==> config.mk <==
export PLATFORM = ihp-sg13g2
export DESIGN_NAME = ram_arbiter_flat
export DESIGN_NICKNAME = d
export VERILOG_FILES = /design/src/rtl/ram_arbiter_if.sv /design/src/rtl/ram_arbiter.sv /design/src/flat_wrapper.sv
export SDC_FILE = /design/constraint.sdc
export NUM_CORES = 1
export LEC_CHECK = 0
export ABC_AREA = 1
export ABC_CLOCK_PERIOD_IN_PS = 1000
export CAP_MARGIN = 20
export CORE_ASPECT_RATIO = 2
export CORE_MARGIN = 20
export CORE_UTILIZATION = 50
export DETAILED_ROUTE_END_ITERATION = 8
export DONT_BUFFER_PORTS = 1
export PLACE_DENSITY_LB_ADDON = 0.25
export SETUP_SLACK_MARGIN = 0.5
export SLEW_MARGIN = 25
export SYNTH_ARGS = -nofsm -noshare
export SYNTH_HDL_FRONTEND = slang
export SYNTH_SLANG_ARGS = --single-unit
==> constraint.sdc <==
create_clock -name clk -period 1 [get_ports clk]
set_input_delay 0.05 -clock clk [delete_from_list [all_inputs] [get_ports clk]]
set_output_delay 0.05 -clock clk [all_outputs]
set_load 0.005 [all_outputs]
==> src/rtl/ram_arbiter_if.sv <==
// ram_arbiter_if: bundles both requester ports, the completion/status outputs
// and the single-port RAM side of the arbiter.
// slave  = arbiter side, master = requesters + RAM side.
interface ram_arbiter_if;
    logic        cpu_req;
    logic        cpu_we;
    logic [7:0]  cpu_addr;
    logic [15:0] cpu_wdata;
    logic        ld_req;
    logic        ld_we;
    logic [7:0]  ld_addr;
    logic [15:0] ld_wdata;
    logic        cpu_ack;
    logic        ld_ack;
    logic [15:0] rdata;
    logic        ram_we;
    logic [7:0]  ram_addr;
    logic [15:0] ram_din;
    logic [15:0] ram_dout;
    logic        busy;
    logic        grant_ld;

    modport slave (
        input  cpu_req, cpu_we, cpu_addr, cpu_wdata,
        input  ld_req, ld_we, ld_addr, ld_wdata,
        input  ram_dout,
        output cpu_ack, ld_ack, rdata,
        output ram_we, ram_addr, ram_din,
        output busy, grant_ld
    );

    modport master (
        output cpu_req, cpu_we, cpu_addr, cpu_wdata,
        output ld_req, ld_we, ld_addr, ld_wdata,
        output ram_dout,
        input  cpu_ack, ld_ack, rdata,
        input  ram_we, ram_addr, ram_din,
        input  busy, grant_ld
    );
endinterface

==> src/rtl/ram_arbiter.sv <==
// ram_arbiter: two-port (CPU, loader) arbiter in front of a synchronous
// single-port RAM with 1-cycle read latency. Each access walks
// IDLE -> ACCESS -> CAPTURE -> DONE, so one access completes every 4 cycles.
// Optional macro ARB_RR_EN: round-robin tie-break instead of fixed CPU priority.
module ram_arbiter (
    input  logic          clk,
    input  logic          rst_n,
    ram_arbiter_if.slave  bus
);

    typedef enum logic [1:0] {
        IDLE    = 2'd0,
        ACCESS  = 2'd1,
        CAPTURE = 2'd2,
        DONE    = 2'd3
    } state_e;

    state_e      state_q, state_d;
    logic        ram_we_q, ram_we_d;
    logic [7:0]  ram_addr_q, ram_addr_d;
    logic [15:0] ram_din_q, ram_din_d;
    logic [15:0] rdata_q, rdata_d;
    logic        cpu_ack_q, cpu_ack_d;
    logic        ld_ack_q, ld_ack_d;
    logic        grant_ld_q, grant_ld_d;
    // Write flag of the granted access; ram_we itself drops after ACCESS.
    logic        wr_q, wr_d;
    logic        pick_ld;

`ifdef ARB_RR_EN
    // 1 = loader wins the next tie (it was not granted last); resets to CPU.
    logic        prio_ld_q, prio_ld_d;

    // Round-robin winner select: on a tie, the port not granted last wins
    always_comb pick_ld = bus.ld_req && (!bus.cpu_req || prio_ld_q);

    // Track which port gets the next tie
    always_comb begin
        prio_ld_d = prio_ld_q;
        if (state_q == IDLE && (bus.cpu_req || bus.ld_req))
            prio_ld_d = !pick_ld;
    end

    // Round-robin priority register
    always_ff @(posedge clk or negedge rst_n) begin
        if (!rst_n) prio_ld_q <= 1'b0;
        else        prio_ld_q <= prio_ld_d;
    end
`else
    // Fixed-priority winner select: CPU beats loader
    always_comb pick_ld = bus.ld_req && !bus.cpu_req;
`endif

    // Next-state and registered-output logic of the access sequencer
    always_comb begin
        state_d    = state_q;
        ram_we_d   = ram_we_q;
        ram_addr_d = ram_addr_q;
        ram_din_d  = ram_din_q;
        rdata_d    = rdata_q;
        cpu_ack_d  = 1'b0;
        ld_ack_d   = 1'b0;
        grant_ld_d = grant_ld_q;
        wr_d       = wr_q;
        case (state_q)
            IDLE: begin
                if (bus.cpu_req || bus.ld_req) begin
                    grant_ld_d = pick_ld;
                    ram_addr_d = pick_ld ? bus.ld_addr  : bus.cpu_addr;
                    ram_din_d  = pick_ld ? bus.ld_wdata : bus.cpu_wdata;
                    ram_we_d   = pick_ld ? bus.ld_we    : bus.cpu_we;
                    wr_d       = pick_ld ? bus.ld_we    : bus.cpu_we;
                    state_d    = ACCESS;
                end
            end
            ACCESS: begin
                // RAM samples addr/we at the end of this cycle
                ram_we_d = 1'b0;
                state_d  = CAPTURE;
            end
            CAPTURE: begin
                if (!wr_q) rdata_d = bus.ram_dout;
                cpu_ack_d = !grant_ld_q;
                ld_ack_d  = grant_ld_q;
                state_d   = DONE;
            end
            DONE: begin
                state_d = IDLE;
            end
            default: state_d = IDLE;
        endcase
    end

    // State and output registers; reset clears everything including ram_we
    always_ff @(posedge clk or negedge rst_n) begin
        if (!rst_n) begin
            state_q    <= IDLE;
            ram_we_q   <= 1'b0;
            ram_addr_q <= 8'h00;
            ram_din_q  <= 16'h0000;
            rdata_q    <= 16'h0000;
            cpu_ack_q  <= 1'b0;
            ld_ack_q   <= 1'b0;
            grant_ld_q <= 1'b0;
            wr_q       <= 1'b0;
        end else begin
            state_q    <= state_d;
            ram_we_q   <= ram_we_d;
            ram_addr_q <= ram_addr_d;
            ram_din_q  <= ram_din_d;
            rdata_q    <= rdata_d;
            cpu_ack_q  <= cpu_ack_d;
            ld_ack_q   <= ld_ack_d;
            grant_ld_q <= grant_ld_d;
            wr_q       <= wr_d;
        end
    end

    assign bus.ram_we   = ram_we_q;
    assign bus.ram_addr = ram_addr_q;
    assign bus.ram_din  = ram_din_q;
    assign bus.rdata    = rdata_q;
    assign bus.cpu_ack  = cpu_ack_q;
    assign bus.ld_ack   = ld_ack_q;
    assign bus.grant_ld = grant_ld_q;
    assign bus.busy     = (state_q != IDLE);

endmodule
==> src/flat_wrapper.sv <==
// flat-port wrapper written by rule: the top's interface ports become plain ports
module ram_arbiter_flat 
  (clk, rst_n, bus_cpu_req, bus_cpu_we, bus_cpu_addr, bus_cpu_wdata, bus_ld_req, bus_ld_we, bus_ld_addr, bus_ld_wdata, bus_ram_dout, bus_cpu_ack, bus_ld_ack, bus_rdata, bus_ram_we, bus_ram_addr, bus_ram_din, bus_busy, bus_grant_ld);
  ram_arbiter_if bus_i ();
  input  logic clk;
  input  logic rst_n;
  input wire logic [$bits(bus_i.cpu_req)-1:0] bus_cpu_req;
  input wire logic [$bits(bus_i.cpu_we)-1:0] bus_cpu_we;
  input wire logic [$bits(bus_i.cpu_addr)-1:0] bus_cpu_addr;
  input wire logic [$bits(bus_i.cpu_wdata)-1:0] bus_cpu_wdata;
  input wire logic [$bits(bus_i.ld_req)-1:0] bus_ld_req;
  input wire logic [$bits(bus_i.ld_we)-1:0] bus_ld_we;
  input wire logic [$bits(bus_i.ld_addr)-1:0] bus_ld_addr;
  input wire logic [$bits(bus_i.ld_wdata)-1:0] bus_ld_wdata;
  input wire logic [$bits(bus_i.ram_dout)-1:0] bus_ram_dout;
  output wire logic [$bits(bus_i.cpu_ack)-1:0] bus_cpu_ack;
  output wire logic [$bits(bus_i.ld_ack)-1:0] bus_ld_ack;
  output wire logic [$bits(bus_i.rdata)-1:0] bus_rdata;
  output wire logic [$bits(bus_i.ram_we)-1:0] bus_ram_we;
  output wire logic [$bits(bus_i.ram_addr)-1:0] bus_ram_addr;
  output wire logic [$bits(bus_i.ram_din)-1:0] bus_ram_din;
  output wire logic [$bits(bus_i.busy)-1:0] bus_busy;
  output wire logic [$bits(bus_i.grant_ld)-1:0] bus_grant_ld;
  assign bus_i.cpu_req = bus_cpu_req;
  assign bus_i.cpu_we = bus_cpu_we;
  assign bus_i.cpu_addr = bus_cpu_addr;
  assign bus_i.cpu_wdata = bus_cpu_wdata;
  assign bus_i.ld_req = bus_ld_req;
  assign bus_i.ld_we = bus_ld_we;
  assign bus_i.ld_addr = bus_ld_addr;
  assign bus_i.ld_wdata = bus_ld_wdata;
  assign bus_i.ram_dout = bus_ram_dout;
  assign bus_cpu_ack = bus_i.cpu_ack;
  assign bus_ld_ack = bus_i.ld_ack;
  assign bus_rdata = bus_i.rdata;
  assign bus_ram_we = bus_i.ram_we;
  assign bus_ram_addr = bus_i.ram_addr;
  assign bus_ram_din = bus_i.ram_din;
  assign bus_busy = bus_i.busy;
  assign bus_grant_ld = bus_i.grant_ld;
  ram_arbiter u_core (.clk(clk), .rst_n(rst_n), .bus(bus_i));
endmodule
== Word-level counts from Yosys, hierarchy flattened ==
Index checks and enable logic that the tools add are counted.

* Input port bits: 70
* Bits in registers: 47

* Bitwise operators: 1
* Equal/unequal tests: 4
* Reductions and logical operators: 10
* Muxes and demuxes: 9

{| class="wikitable"
|+ Operator list
! operator !! number
|-
| $mux W16 || 1
|-
| $mux W8 || 1
|-
| $pmux W2 S4 || 1
|-
| $reduce_and A2 Y1 || 3
|-
| $eq A2 B2 Y1 const B || 2
|-
| $mux W1 || 4
|-
| $reduce_bool A2 Y1 || 2
|-
| $eq A2 B1 Y1 const B || 1
|-
| $logic_not A1 Y1 || 2
|-
| $logic_not A2 Y1 || 1
|-
| $mux W2 || 1
|-
| $ne A2 B1 Y1 const B || 1
|-
| $pmux W1 S2 || 1
|-
| $logic_and A1 B1 Y1 || 1
|-
| $logic_or A1 B1 Y1 || 1
|-
| $not A1 Y1 || 1
|}

== Depth between registers and ports, before layout ==
Gate-level depths: netlist (run 1).

* Depth in word-level cells: 5
* Depth in mapped cells: 7
* Gate-level depth less buffers: 6

== Worst setup path before layout (run 1) ==
OpenSTA, ideal clock, no wires.

* Kind: register to register
* From: register u_core.state_q[1]
* To: register u_core.rdata_q[0], in the netlist u_core.bus.rdata[0]
* Buffers on the path: 2
* Cell stages (with the launch flop): 7
* Required time: 0.873 ns
* Arrival time: 0.626 ns
* Slack: 0.247 ns
* Period minus slack after synthesis: 0.753 ns
* Setup time: 0.127 ns
* Path through: dfrbpq_1 inv_1 nor2_1 nand2b_1 buf_2 buf_4 o21ai_1

* Cells in the longest elaborated chain, start to end: 2

{| class="wikitable"
|+ Ends and longest elaborated chain
! what !! line !! RTL
|-
| start: declaration || ram_arbiter.sv:18 || <nowiki>state_e state_q, state_d;</nowiki>
|-
| start signal: assignment || ram_arbiter.sv:107 || <nowiki>state_q <= state_d;</nowiki>
|-
| $eq A2 B2 Y1 || ram_arbiter.sv:65 || <nowiki>case (state_q)</nowiki>
|-
| $reduce_and A2 Y1 (no line) || -- ||
|-
| end signal: assignment || ram_arbiter.sv:111 || <nowiki>rdata_q <= rdata_d;</nowiki>
|-
| end: declaration || ram_arbiter.sv:22 || <nowiki>logic [15:0] rdata_q, rdata_d;</nowiki>
|}

Every way passes these cells.
A chain may end at the register's enable or synchronous reset.

== Worst setup path after layout (run 1) ==
* From: register u_core.state_q[0]
* To: register u_core.rdata_q[0], in the netlist u_core.bus.rdata[0]

The elaborated chain is that of the path after synthesis.

==> results of run 1 <==
==> through the flow <==
| stage | setup WS [ps] | util [%] | total power, uW |
|---|---|---|---|
| 2_1_floorplan | 272 | - | 5400 |
| 3_3_place_gp | 149 | 50.9 | 5580 |
| 3_5_place_dp | 103 | 50.9 | 5640 |
| 4_1_cts | 212 | 62.8 | 7010 |
| 5_1_grt | 130 | 64.7 | 7630 |
| 6_report | 163 | 64.7 | 7230 |
==> registers in the layout (all words and copies together) (netlist names) <==
register	count
u_core.bus.ld_ack	1
u_core.bus.rdata	16
u_core.state_q	2
u_core.bus.cpu_ack	1
u_core.bus.ram_din	16
u_core.bus.ram_we	1
u_core.wr_q	1
u_core.bus.grant_ld	1
u_core.bus.ram_addr	8
==> cell usage after synthesis, types with 2 or more instances <==
master | number | area [um2]
nand3_1 | 25 | 227
o21ai_1 | 18 | 163
buf_16 | 2 | 90.7
nor2_1 | 3 | 21.8
nand2_2 | 55 | 599
dfrbpq_1 | 47 | 2300
buf_8 | 4 | 94.3
buf_4 | 3 | 43.5
buf_2 | 5 | 45.4
inv_1 | 19 | 103
buf_1 | 2 | 14.5
nand2_1 | 92 | 668
==> routing by layer <==
metal	up-vias	GRT usage, %
Metal1	1036	-
Metal5	-	0
Metal3	12	10.6
Metal2	839	20.9
Metal4	0	0
==> logic make-up (layout without fill, tap and decap cells) <==
logic type,Yosys count,after routing,share of synthesized area [%]
xor gates and xnor gates,1,1,0.326
and+or+nand+nor,178,178,34.7
buffers and inverters,37,105,9.38
DFF,47,47,51.7
AOI/OAI and AO/OA,19,19,3.87
==> worst min-delay path by stage <==
stage / startpoint / to / slack (ps) / cells after the start
CTS: rst_n / u_core.bus.ram_din[14] / -80 / 0
floorplan: rst_n / u_core.bus.cpu_ack / 150 / 0
finish: rst_n / u_core.bus.ram_din[14] / -80 / 0
global placement: bus_ram_dout[12] / u_core.bus.rdata[12] / 160 / 2
global route: rst_n / u_core.bus.ram_din[14] / -100 / 0
detailed placement: rst_n / u_core.bus.ram_din[14] / 160 / 0
==> layout make-up <==
type	count	share of cell area, %
Inverter	21	2.44
Sequential cell	47	43.3
Timing Repair Buffer	68	19.1
Clock inverter	1	0.0988
Clock buffer	15	3.16
Multi-Input combinational cell	198	31.9
==> repair_timing <==
| action | in CTS | in global routing |
|---|---|---|
| pin swaps | 5 | 4 |
| setup endpoints to repair | 74 | 92 |
| hold endpoints to repair | 79 | 48 |
| setup buffers | 13 | 3 |
| gates resized for setup | 50 | 33 |
| cloned | 0 | 0 |
==> power by group through the flow <==
| stage | Combinational [uW] | Clock [uW] | Sequential [uW] |
|---|---|---|---|
| 3_3_place_gp | 1290 | 0 | 4290 |
| 4_1_cts | 1800 | 850 | 4360 |
| 6_report | 2040 | 821 | 4370 |
| 2_1_floorplan | 1320 | 0 | 4070 |
| 5_1_grt | 2230 | 929 | 4460 |
| 3_5_place_dp | 1340 | 0 | 4300 |
==> results.md, run 1 <==
* WP data required at 1090 ps
* Max Clk Rate at 1.19 GHz
* Via Count at 1887
* CTS H-tree lvls at 3
* Net Sw Frac at 25.0%
* Synthesized Nets at 352
* DRT Pass-1 Iters at 4
* Die width at 107 um
* Cell-internal power at 5420 uW
* Clock power frac at 11.3%
* Crit share post-route at 83.7%
* Worst r2r src: u_core.state_q[0]
* Uppermost layer routed: Metal4
* Top_reg_cell synth: dfrbpq_1
* CTS tree: built
* First-pass GRT wire length at ~15000 um
* Tmin final at 837 ps
* CP endpoint: u_core.bus.rdata[0]
* Fraction of layout cells with a size suffix above 1 at just over 40%
* Routed Antenna Nets at 0
* Max-cap violations at 0
* CP dominant cell by count: buf_8
* Root Driver: buf_4
* Initial antenna violation count at 0
* # DRC at 0
* Number of global-route vias before repair at 1977
* Hold_ws at -83.5 ps
* DR iter-0 viols at approximately 100
* Syn. warnings at 1
* Proportion of power drawn by combinational gates at around 28%
* Synth Instances at 282
* Placer congestion estimate at about 0.55
* Fin nets at a little over 400
* Max-fanout violation count at 0
* Clk sinks at 47
* Placed inst area at 0.00433 mm2
* Grt ovf at 0
* Area of the multi-input gates at roughly 0.0018 mm2
* Number of port buffers at 0
* Synth-to-layout area growth at 23.7%
* CP arrival at 930 ps
* Metal3 WL at 4030 um
* Total placed cells including tap cells at about 290
* RSZ-0062 raised after global routing: yes
* Worst VDD drop at 15100 uV
* Wire length on Metal2 at 5850 um
* Synth unique cells at 19
* Final Instance Area at 0.00551 mm2
* Final setup violation count at 0
* Sequential share of the synthesized area at approximately half
* Wirelength, routed at 9950 um
* All-Layer GR Usage at 7.62%
* Failing checks: negative hold slack
* Number of vias per cell at 5.39
* Register area at 0.00238 mm2
* HP Class: input pin to asynchronous set/reset pin
* Most frequent cells in the layout: nand2_1, nand2_2, dfrbpq_2, dlygate4sd3_1, nand3_1
* WL/cell at around 28 um
* Tap cell count at 0
* Largest net degree at the start of global routing at 48
* Synth Cell Area at 0.00445 mm2
* Power share of the sequential group at 60.5%
* Detailed placement HPWL at 7360 um
* Status: complete, but fails checks
* Clk slew on worst S/H paths at around 50 ps
* CTS Buf Count at 9
* R2r worst-path depth at 6
* Slew HR at 93.2%
* Worst path cell trace: buf_1 > nor2_2 > nand2b_2 > buf_8 > buf_8 > o21ai_1
* PwrDens at around 1300 mW/mm2
* Core area at 0.00851 mm2
* Antenna diodes at 0
* Initial Utilization at 52.3%
* Worst path bufs/invs at 3
* Final number of hold-violating endpoints at 47
* Metal4 wire length at 62 um
* Leakage at 0.235 uW
* Worst Setup SP: u_core.state_q[0]
* Die area at 0.0185 mm2
* Worst path depth at 6
* Post-Route Skew at 4.13 ps
* CP delay by family, top: buffers and inverters
* Setup CP Type: flop to flop
* Die height at 173 um
* Fillers at 412
* Mean Syn Cell Area at 15.8 um2
* Commonest non-fill, non-tap cell in the layout: nand2_1
* Crit path max fanout at 8
* CP Capture Type: flop
* Bufs on Longest Clock Path at 2
* Final non-filler cell total at 350
* Net Sw Power at 1810 uW
* Clock Latency Late Sink at 230 ps
* Max stage delay on crit path at 200 ps
* Startpoint types: flop
* Fin. max-slew vios at 0
* Reg2reg end: u_core.bus.rdata[0]
* Io pins at about 120
* Synth Register Bits at 47
* Worst-Margin Slew at 171 ps
* Row count at 34
* Setup tns final at 0 ps
* Flop2flop setup slack at 160 ps
* Crit-path slowest cell: dfrbpq_2
* Hold-fix buffers at CTS at 33
Note: power is estimated with default switching activity, not from simulation.
==> run 2, diff against run 1 <==
--- a/config.mk
+++ b/config.mk
@@ -5,10 +5,9 @@
 export SDC_FILE = /design/constraint.sdc
 export NUM_CORES = 1
 export LEC_CHECK = 0
-export ABC_AREA = 1
-export ABC_CLOCK_PERIOD_IN_PS = 1000
+export ABC_AREA = 0
+export ABC_CLOCK_PERIOD_IN_PS = 900
 export CAP_MARGIN = 20
-export CORE_ASPECT_RATIO = 2
 export CORE_MARGIN = 20
 export CORE_UTILIZATION = 50
 export DETAILED_ROUTE_END_ITERATION = 8
==> constraint.sdc (replaced) <==
create_clock -name clk -period 0.9 [get_ports clk]
set_input_delay 0.045 -clock clk [delete_from_list [all_inputs] [get_ports clk]]
set_output_delay 0.045 -clock clk [all_outputs]
set_load 0.005 [all_outputs]
==> run 2 against run 1 <==
Net effect: synthesized cell count fell by 50%; largest cell class unchanged; largest power group unchanged; global-route usage fell by 0.88 points; non-clock buffer count fell by 31; the run still ends with negative hold slack unresolved.
==> results.md, run 2 <==
* Fraction of layout cells with a size suffix above 1 at 44.7%
* Max-cap violations at 0
* Most frequent cells in the layout: mux2_1, dfrbpq_2, dlygate4sd3_1, buf_1, buf_4
* Setup CP Type: flop to flop
* Max Clk Rate at 1.19 GHz
* Die height at 128 um
* Net Sw Power at about 1600 uW
* Max-fanout violation count at 0
* Wire length on Metal2 at 4450 um
* Worst r2r src: u_core.state_q[0]
* Row count at 22
* CTS tree: built
* Number of port buffers at 0
* Setup tns final at 0 ps
* Metal3 WL at 3560 um
* Post-synthesis compound-gate area fraction at 1.56%
* Synth Instances at 142
* Net Sw Frac at around 20%
* First-pass GRT wire length at 11000 um
* Crit path max fanout at 7
* Tmin final at 842 ps
* Sequential share of the synthesized area at about three fifths
* Placer congestion estimate at 0.574
* Number of vias per cell at 6.48
* Number of global-route vias before repair at 1318
* Area of the multi-input gates at 0.00138 mm2
* Top-count cell post-synth: mux2_1
* WL/cell at 42.7 um
* Final Instance Area at about 0.0047 mm2
* Mux contribution to synthesized area at 30.5%
* Die width at between 100 and 150 um
* Commonest cells in the netlist: mux2_1, dfrbpq_1, mux2_2
* Status: complete, but fails checks
* Cell-internal power at 6310 uW
* XOR/XNOR Fraction of Synth Area at 0.378%
* CP arrival at 960 ps
* Register area at 0.00238 mm2
* Mean Syn Cell Area at between 20 and 30 um2
* Bufs on Longest Clock Path at 2
* Top_reg_cell synth: dfrbpq_1
* Die area at ~0.016 mm2
* Largest net degree at the start of global routing at 48
* Slew HR at 91.2%
* Post-synth top area share at between 60 and 70%
* Wirelength, routed at 8020 um
* DRT Pass-1 Iters at 3
* DR iter-0 viols at 47
* Synth-to-layout area growth at 21.2%
* PwrDens at around 1700 mW/mm2
* Post-Route Skew at ~3.8 ps
* Commonest non-fill, non-tap cell in the layout: mux2_1
* Fillers at 328
* Syn. warnings at 1
* Reg2reg end: u_core.bus.rdata[1]
* WP data required at 1020 ps
* CP endpoint: u_core.bus.rdata[1]
* Clk slew on worst S/H paths at 50 ps
* Failing checks: negative hold slack
* Detailed placement HPWL at 6020 um
* Final setup violation count at 0
* Synthesized Nets at 212
* Initial Utilization at 52.8%
* Fin nets at 253
* Leakage at about 0.21 uW
* Flop2flop setup slack at between 50 and 60 ps
* CP Capture Type: flop
* Worst-Margin Slew at between 200 and 250 ps
* Simple-gate share of the synthesized area at 3.26%
* Grt ovf at 0
* RSZ-0062 raised after global routing: yes
* Antenna diodes at 0
* Worst Setup SP: u_core.state_q[0]
* # DRC at 0
* Power share of the sequential group at 63.5%
* Via Count at 1219
* Io pins at ~120
* CTS Buf Count at 9
* Clock Latency Late Sink at 230 ps
* Core area at 0.00726 mm2
* Proportion of power drawn by combinational gates at 25.0%
* Routed Antenna Nets at 0
* Clock power frac at 11.5%
* Top post-synthesis cells by area: dfrbpq_1, mux2_1, mux2_2
* All-Layer GR Usage at 6.74%
* Synth area leader: dfrbpq_1
* CTS H-tree lvls at 3
* Metal4 wire length at between 10 and 15 um
* Crit share post-route at 93.6%
* Initial antenna violation count at 0
* Final number of hold-violating endpoints at 51
* Hold_ws at -88.3 ps
* Placed inst area at 0.00391 mm2
* Tap cell count at 0
* Worst VDD drop at about 10000 uV
* Clk sinks at 47
* R2r worst-path depth at 4
* HP Class: input pin to asynchronous set/reset pin
* Main combinational cell family by area after synthesis: multiplexers
* Fin. max-slew vios at 0
* Synth Cell Area at 0.00384 mm2
* Synth unique cells at 18
* Root Driver: buf_4
* Synth Register Bits at 47
* Startpoint types: flop
[run 2: cell count changes after synthesis, sizes merged]
cell,delta
nand2,-145
mux2,+64
nand3,-25
inv,-18
o21ai,-14
buf,-9
nand2b,+2
nor2,+2
a21o,+1
a21oi,-1
a22oi,+1
nor3,+1
or2,+1
[run 2: logic make-up (layout without fill, tap and decap cells)]
kind of cell / count (synthesis) / in the layout
flip-flops: 47 / 47
multiplexers: 64 / 64
buffers and inverters: 10 / 56
AND/OR/NAND/NOR: 14 / 14
XOR/XNOR: 1 / 1
AO/OA/AOI/OAI: 6 / 6
[run 2: cell type report]
cell class,instances,share of cell area (%)
Sequential cell,47,51.2
Timing Repair Buffer,37,14.8
Clock inverter,1,0.117
Multi-Input combinational cell,85,29.7
Inverter,3,0.390
Clock buffer,15,3.74
[run 2: routing by layer]
layer | vias to the layer above | global-route usage [%] | part of all wire (%)
Metal2 | 584 | 17.7 | 55
Metal5 | - | 0 | 0
Metal4 | 0 | 0 | 0.16
Metal1 | 629 | - | -
Metal3 | 6 | 10.2 | 44
[run 2: worst min path at each step]
stage                startpoint                    end  slack [ps]  depth (start not counted)
finish                    rst_n  u_core.bus.ram_din[8]         -90                          0
global route              rst_n  u_core.bus.ram_din[8]        -100                          0
CTS                  bus_ld_req    u_core.bus.grant_ld         -90                          2
detailed placement  bus_cpu_req    u_core.bus.grant_ld         130                          1
global placement    bus_cpu_req    u_core.bus.grant_ld         130                          1
floorplan           bus_cpu_req    u_core.bus.grant_ld         120                          1
[run 2: power by group through the flow]
| stage | Clock (uW) | Sequential, uW | Combinational, uW |
|---|---|---|---|
| floorplan | 0 | 4630 | 1400 |
| global placement | 0 | 4890 | 1400 |
| detailed placement | 0 | 4900 | 1470 |
| CTS | 934 | 5040 | 1830 |
| global route | 1020 | 5120 | 2080 |
| finish | 909 | 5000 | 1970 |
[run 2: worst max-delay path, cell delays in order (launching register included)]
cell      delay [ps]
dfrbpq_2         200
nand2b_2         110
nor2_2           120
buf_8            120
mux2_2           180
[run 2: per-stage QoR]
step | hold slack [ps] | util (%) | total power [uW] | setup WS (ps) | instances
finish | -88.3 | 64.0 | 7880 | 57.6 | 188
global route | -102 | 64.0 | 8220 | 22.3 | 188
CTS | -92.5 | 61.5 | 7800 | 52.5 | 178
detailed placement | 134 | 53.8 | 6370 | -62.1 | 146
global placement | 128 | 53.8 | 6290 | -21.5 | 146
floorplan | 124 | - | 6040 | 19.6 | 142
[run 2: timing repair]
action / 4_1_cts / 5_1_grt
cloned: 0 / 0
gates resized for setup: 51 / 14
hold buffers: 7 / 7
setup endpoints to repair: 92 / 92
setup buffers: 9 / 3
hold endpoints to repair: 64 / 58
pin swaps: 2 / 4
==> run 3, diff against run 2 <==
--- a/config.mk
+++ b/config.mk
@@ -13,7 +13,7 @@
 export DETAILED_ROUTE_END_ITERATION = 8
 export DONT_BUFFER_PORTS = 1
 export PLACE_DENSITY_LB_ADDON = 0.25
-export SETUP_SLACK_MARGIN = 0.5
+export REMOVE_ABC_BUFFERS = 1
 export SLEW_MARGIN = 25
 export SYNTH_ARGS = -nofsm -noshare
 export SYNTH_HDL_FRONTEND = slang
==> run 3 against run 2 <==
Net effect: highest routed layer unchanged; sequential power is 4.0% lower; the run still ends with negative hold slack unresolved; core utilization is 3.2 points lower; largest power group unchanged; register-to-register slack hardly changed.
==> results.md, run 3 (synthesis results as in run 2) <==
* Initial Utilization at 52.8%
* Worst VDD drop at 7820 uV
* Net Sw Frac at 19.9%
* Number of port buffers at 0
* Crit path max fanout at 7
* Tmin final at roughly 840 ps
* Slew HR at 94.8%
* Largest net degree at the start of global routing at 48
* Placer congestion estimate at between 0.5 and 0.6
* Clk sinks at 47
* Root Driver: buf_4
* Setup CP Type: flop to flop
* Number of vias per cell at 6.78
* Die height at 128 um
* Max stage delay on crit path at roughly 200 ps
* DRT Pass-1 Iters at 4
* # DRC at 0
* Clock Latency Late Sink at 230 ps
* Die width at 128 um
* Max-cap violations at 0
* Worst Setup SP: u_core.state_q[0]
* CTS tree: built
* Bufs on Longest Clock Path at 2
* Crit-path slowest cell: dfrbpq_1
* Fin nets at 249
* PwrDens at around 1600 mW/mm2
* WL/cell at 42.8 um
* Final number of hold-violating endpoints at 47
* Tap cell count at 0
* Max Clk Rate at 1.19 GHz
* Final Instance Area at about 0.0044 mm2
* Commonest non-fill, non-tap cell in the layout: mux2_1
* Io pins at about 120
* Worst r2r src: u_core.state_q[0]
* Status: complete, but fails checks
* DR iter-0 viols at 76
* Startpoint types: flop
* Clk slew on worst S/H paths at 50 ps
* Net Sw Power at 1440 uW
* Worst-Margin Slew at 130 ps
* Synth-to-layout area growth at 15.2%
* Most frequent cells in the layout: mux2_1, dfrbpq_1, dlygate4sd3_1, buf_4, buf_8
* CTS H-tree lvls at 3
* Worst path cell trace: nand2b_2 > nor2_2 > buf_8 > mux2_2
* Leakage at 0.220 uW
* Placed inst area at 0.00398 mm2
* Wirelength, routed at 7630 um
* Initial antenna violation count at 0
* CTS Buf Count at 9
* Via Count at 1207
* WP data required at 1010 ps
* Hold_ws at -84.3 ps
* Row count at 22
* Crit share post-route at 93.7%
* CP arrival at about 950 ps
* Fin. max-slew vios at 0
* Number of global-route vias before repair at 1378
* Die area at 0.0163 mm2
* Proportion of power drawn by combinational gates at roughly 23%
* Detailed placement HPWL at 5850 um
* Fraction of layout cells with a size suffix above 1 at 15.2%
* Hold-fix buffers at CTS at 18
* First-pass GRT wire length at 11100 um
* CP Capture Type: flop
* Core area at around 0.0073 mm2
* Grt ovf at 0
* Cell-internal power at 5800 uW
* CP endpoint: u_core.bus.rdata[2]
* RSZ-0062 raised after global routing: no
* Flop2flop setup slack at 60 ps
* Final setup violation count at 0
* HP Class: input pin to asynchronous set/reset pin
* Routed Antenna Nets at 0
* Post-Route Skew at around 6.7 ps
* Failing checks: negative hold slack
* R2r worst-path depth at 4
* Power share of the sequential group at 66.2%
* Reg2reg end: u_core.bus.rdata[2]
* Clock power frac at 11.0%
* Antenna diodes at 0
* Fillers at 318
* Max-fanout violation count at 0
* All-Layer GR Usage at under 10%
-- run 3: how the worst min path moves through the flow --
stage,from,to,slack (ps)
3_5_place_dp,bus_cpu_req,u_core.bus.grant_ld,130
4_1_cts,rst_n,u_core.bus.ram_din[7],-70
6_report,rst_n,u_core.bus.ram_din[10],-80
5_1_grt,rst_n,u_core.bus.ram_din[7],-100
2_1_floorplan,bus_cpu_req,u_core.bus.grant_ld,120
3_3_place_gp,bus_cpu_req,u_core.bus.grant_ld,130
-- run 3: final cells by class --
cell class              count  area, um2  share of cell area [%]
flip-flops and latches     47       2300                    52.1
repair buffers             33        593                    13.4
inverters                   3       16.3                   0.369
multi-input cells          85       1370                    31.0
clock buffers               9        131                    2.96
clock inverters             1       5.44                   0.123
-- run 3: routing by layer --
metal | share of wire, % | GRT usage [%] | up-vias | wire [um]
Metal5 | 0 | 0 | - | 0
Metal4 | 2.8 | 0.323 | 0 | 211
Metal3 | 49 | 11.2 | 23 | 3770
Metal2 | 48 | 15.8 | 566 | 3640
Metal1 | - | - | 618 | -
-- run 3: power by group through the flow --
stage	sequential [uW]	clock (uW)	combinational [uW]
6_report	4800	795	1650
5_1_grt	4910	898	1790
4_1_cts	4840	815	1650
3_5_place_dp	4860	0	1600
3_3_place_gp	4860	0	1530
2_1_floorplan	4620	0	1180
-- run 3: what timing repair did --
item	in CTS	in global routing
endpoints found under the setup margin	0	14
resized for setup	0	0
hold endpoints to repair	65	47
setup buffers	0	2
-- run 3: worst max-delay path, delay by kind of cell, from the launching register on --
kind / cells / cell delay (ps)
DFF: 1 / 200
and+or+nand+nor: 2 / 240
buffers and inverters: 1 / 120
muxes: 1 / 180
-- run 3: metrics by stage --
stage / power [uW] / util (%) / TNS, ps / worst slack [ps] / std cells
finish: 7240 / 60.8 / 0 / 56.8 / 178
global route: 7600 / 60.8 / 0 / 4.89 / 178
CTS: 7310 / 60.6 / 0 / 9.73 / 176
detailed placement: 6460 / 54.7 / 0 / 0.0865 / 148
global placement: 6400 / 54.7 / 0 / 22.4 / 148
floorplan: 5800 / - / -12580 / -453 / 135
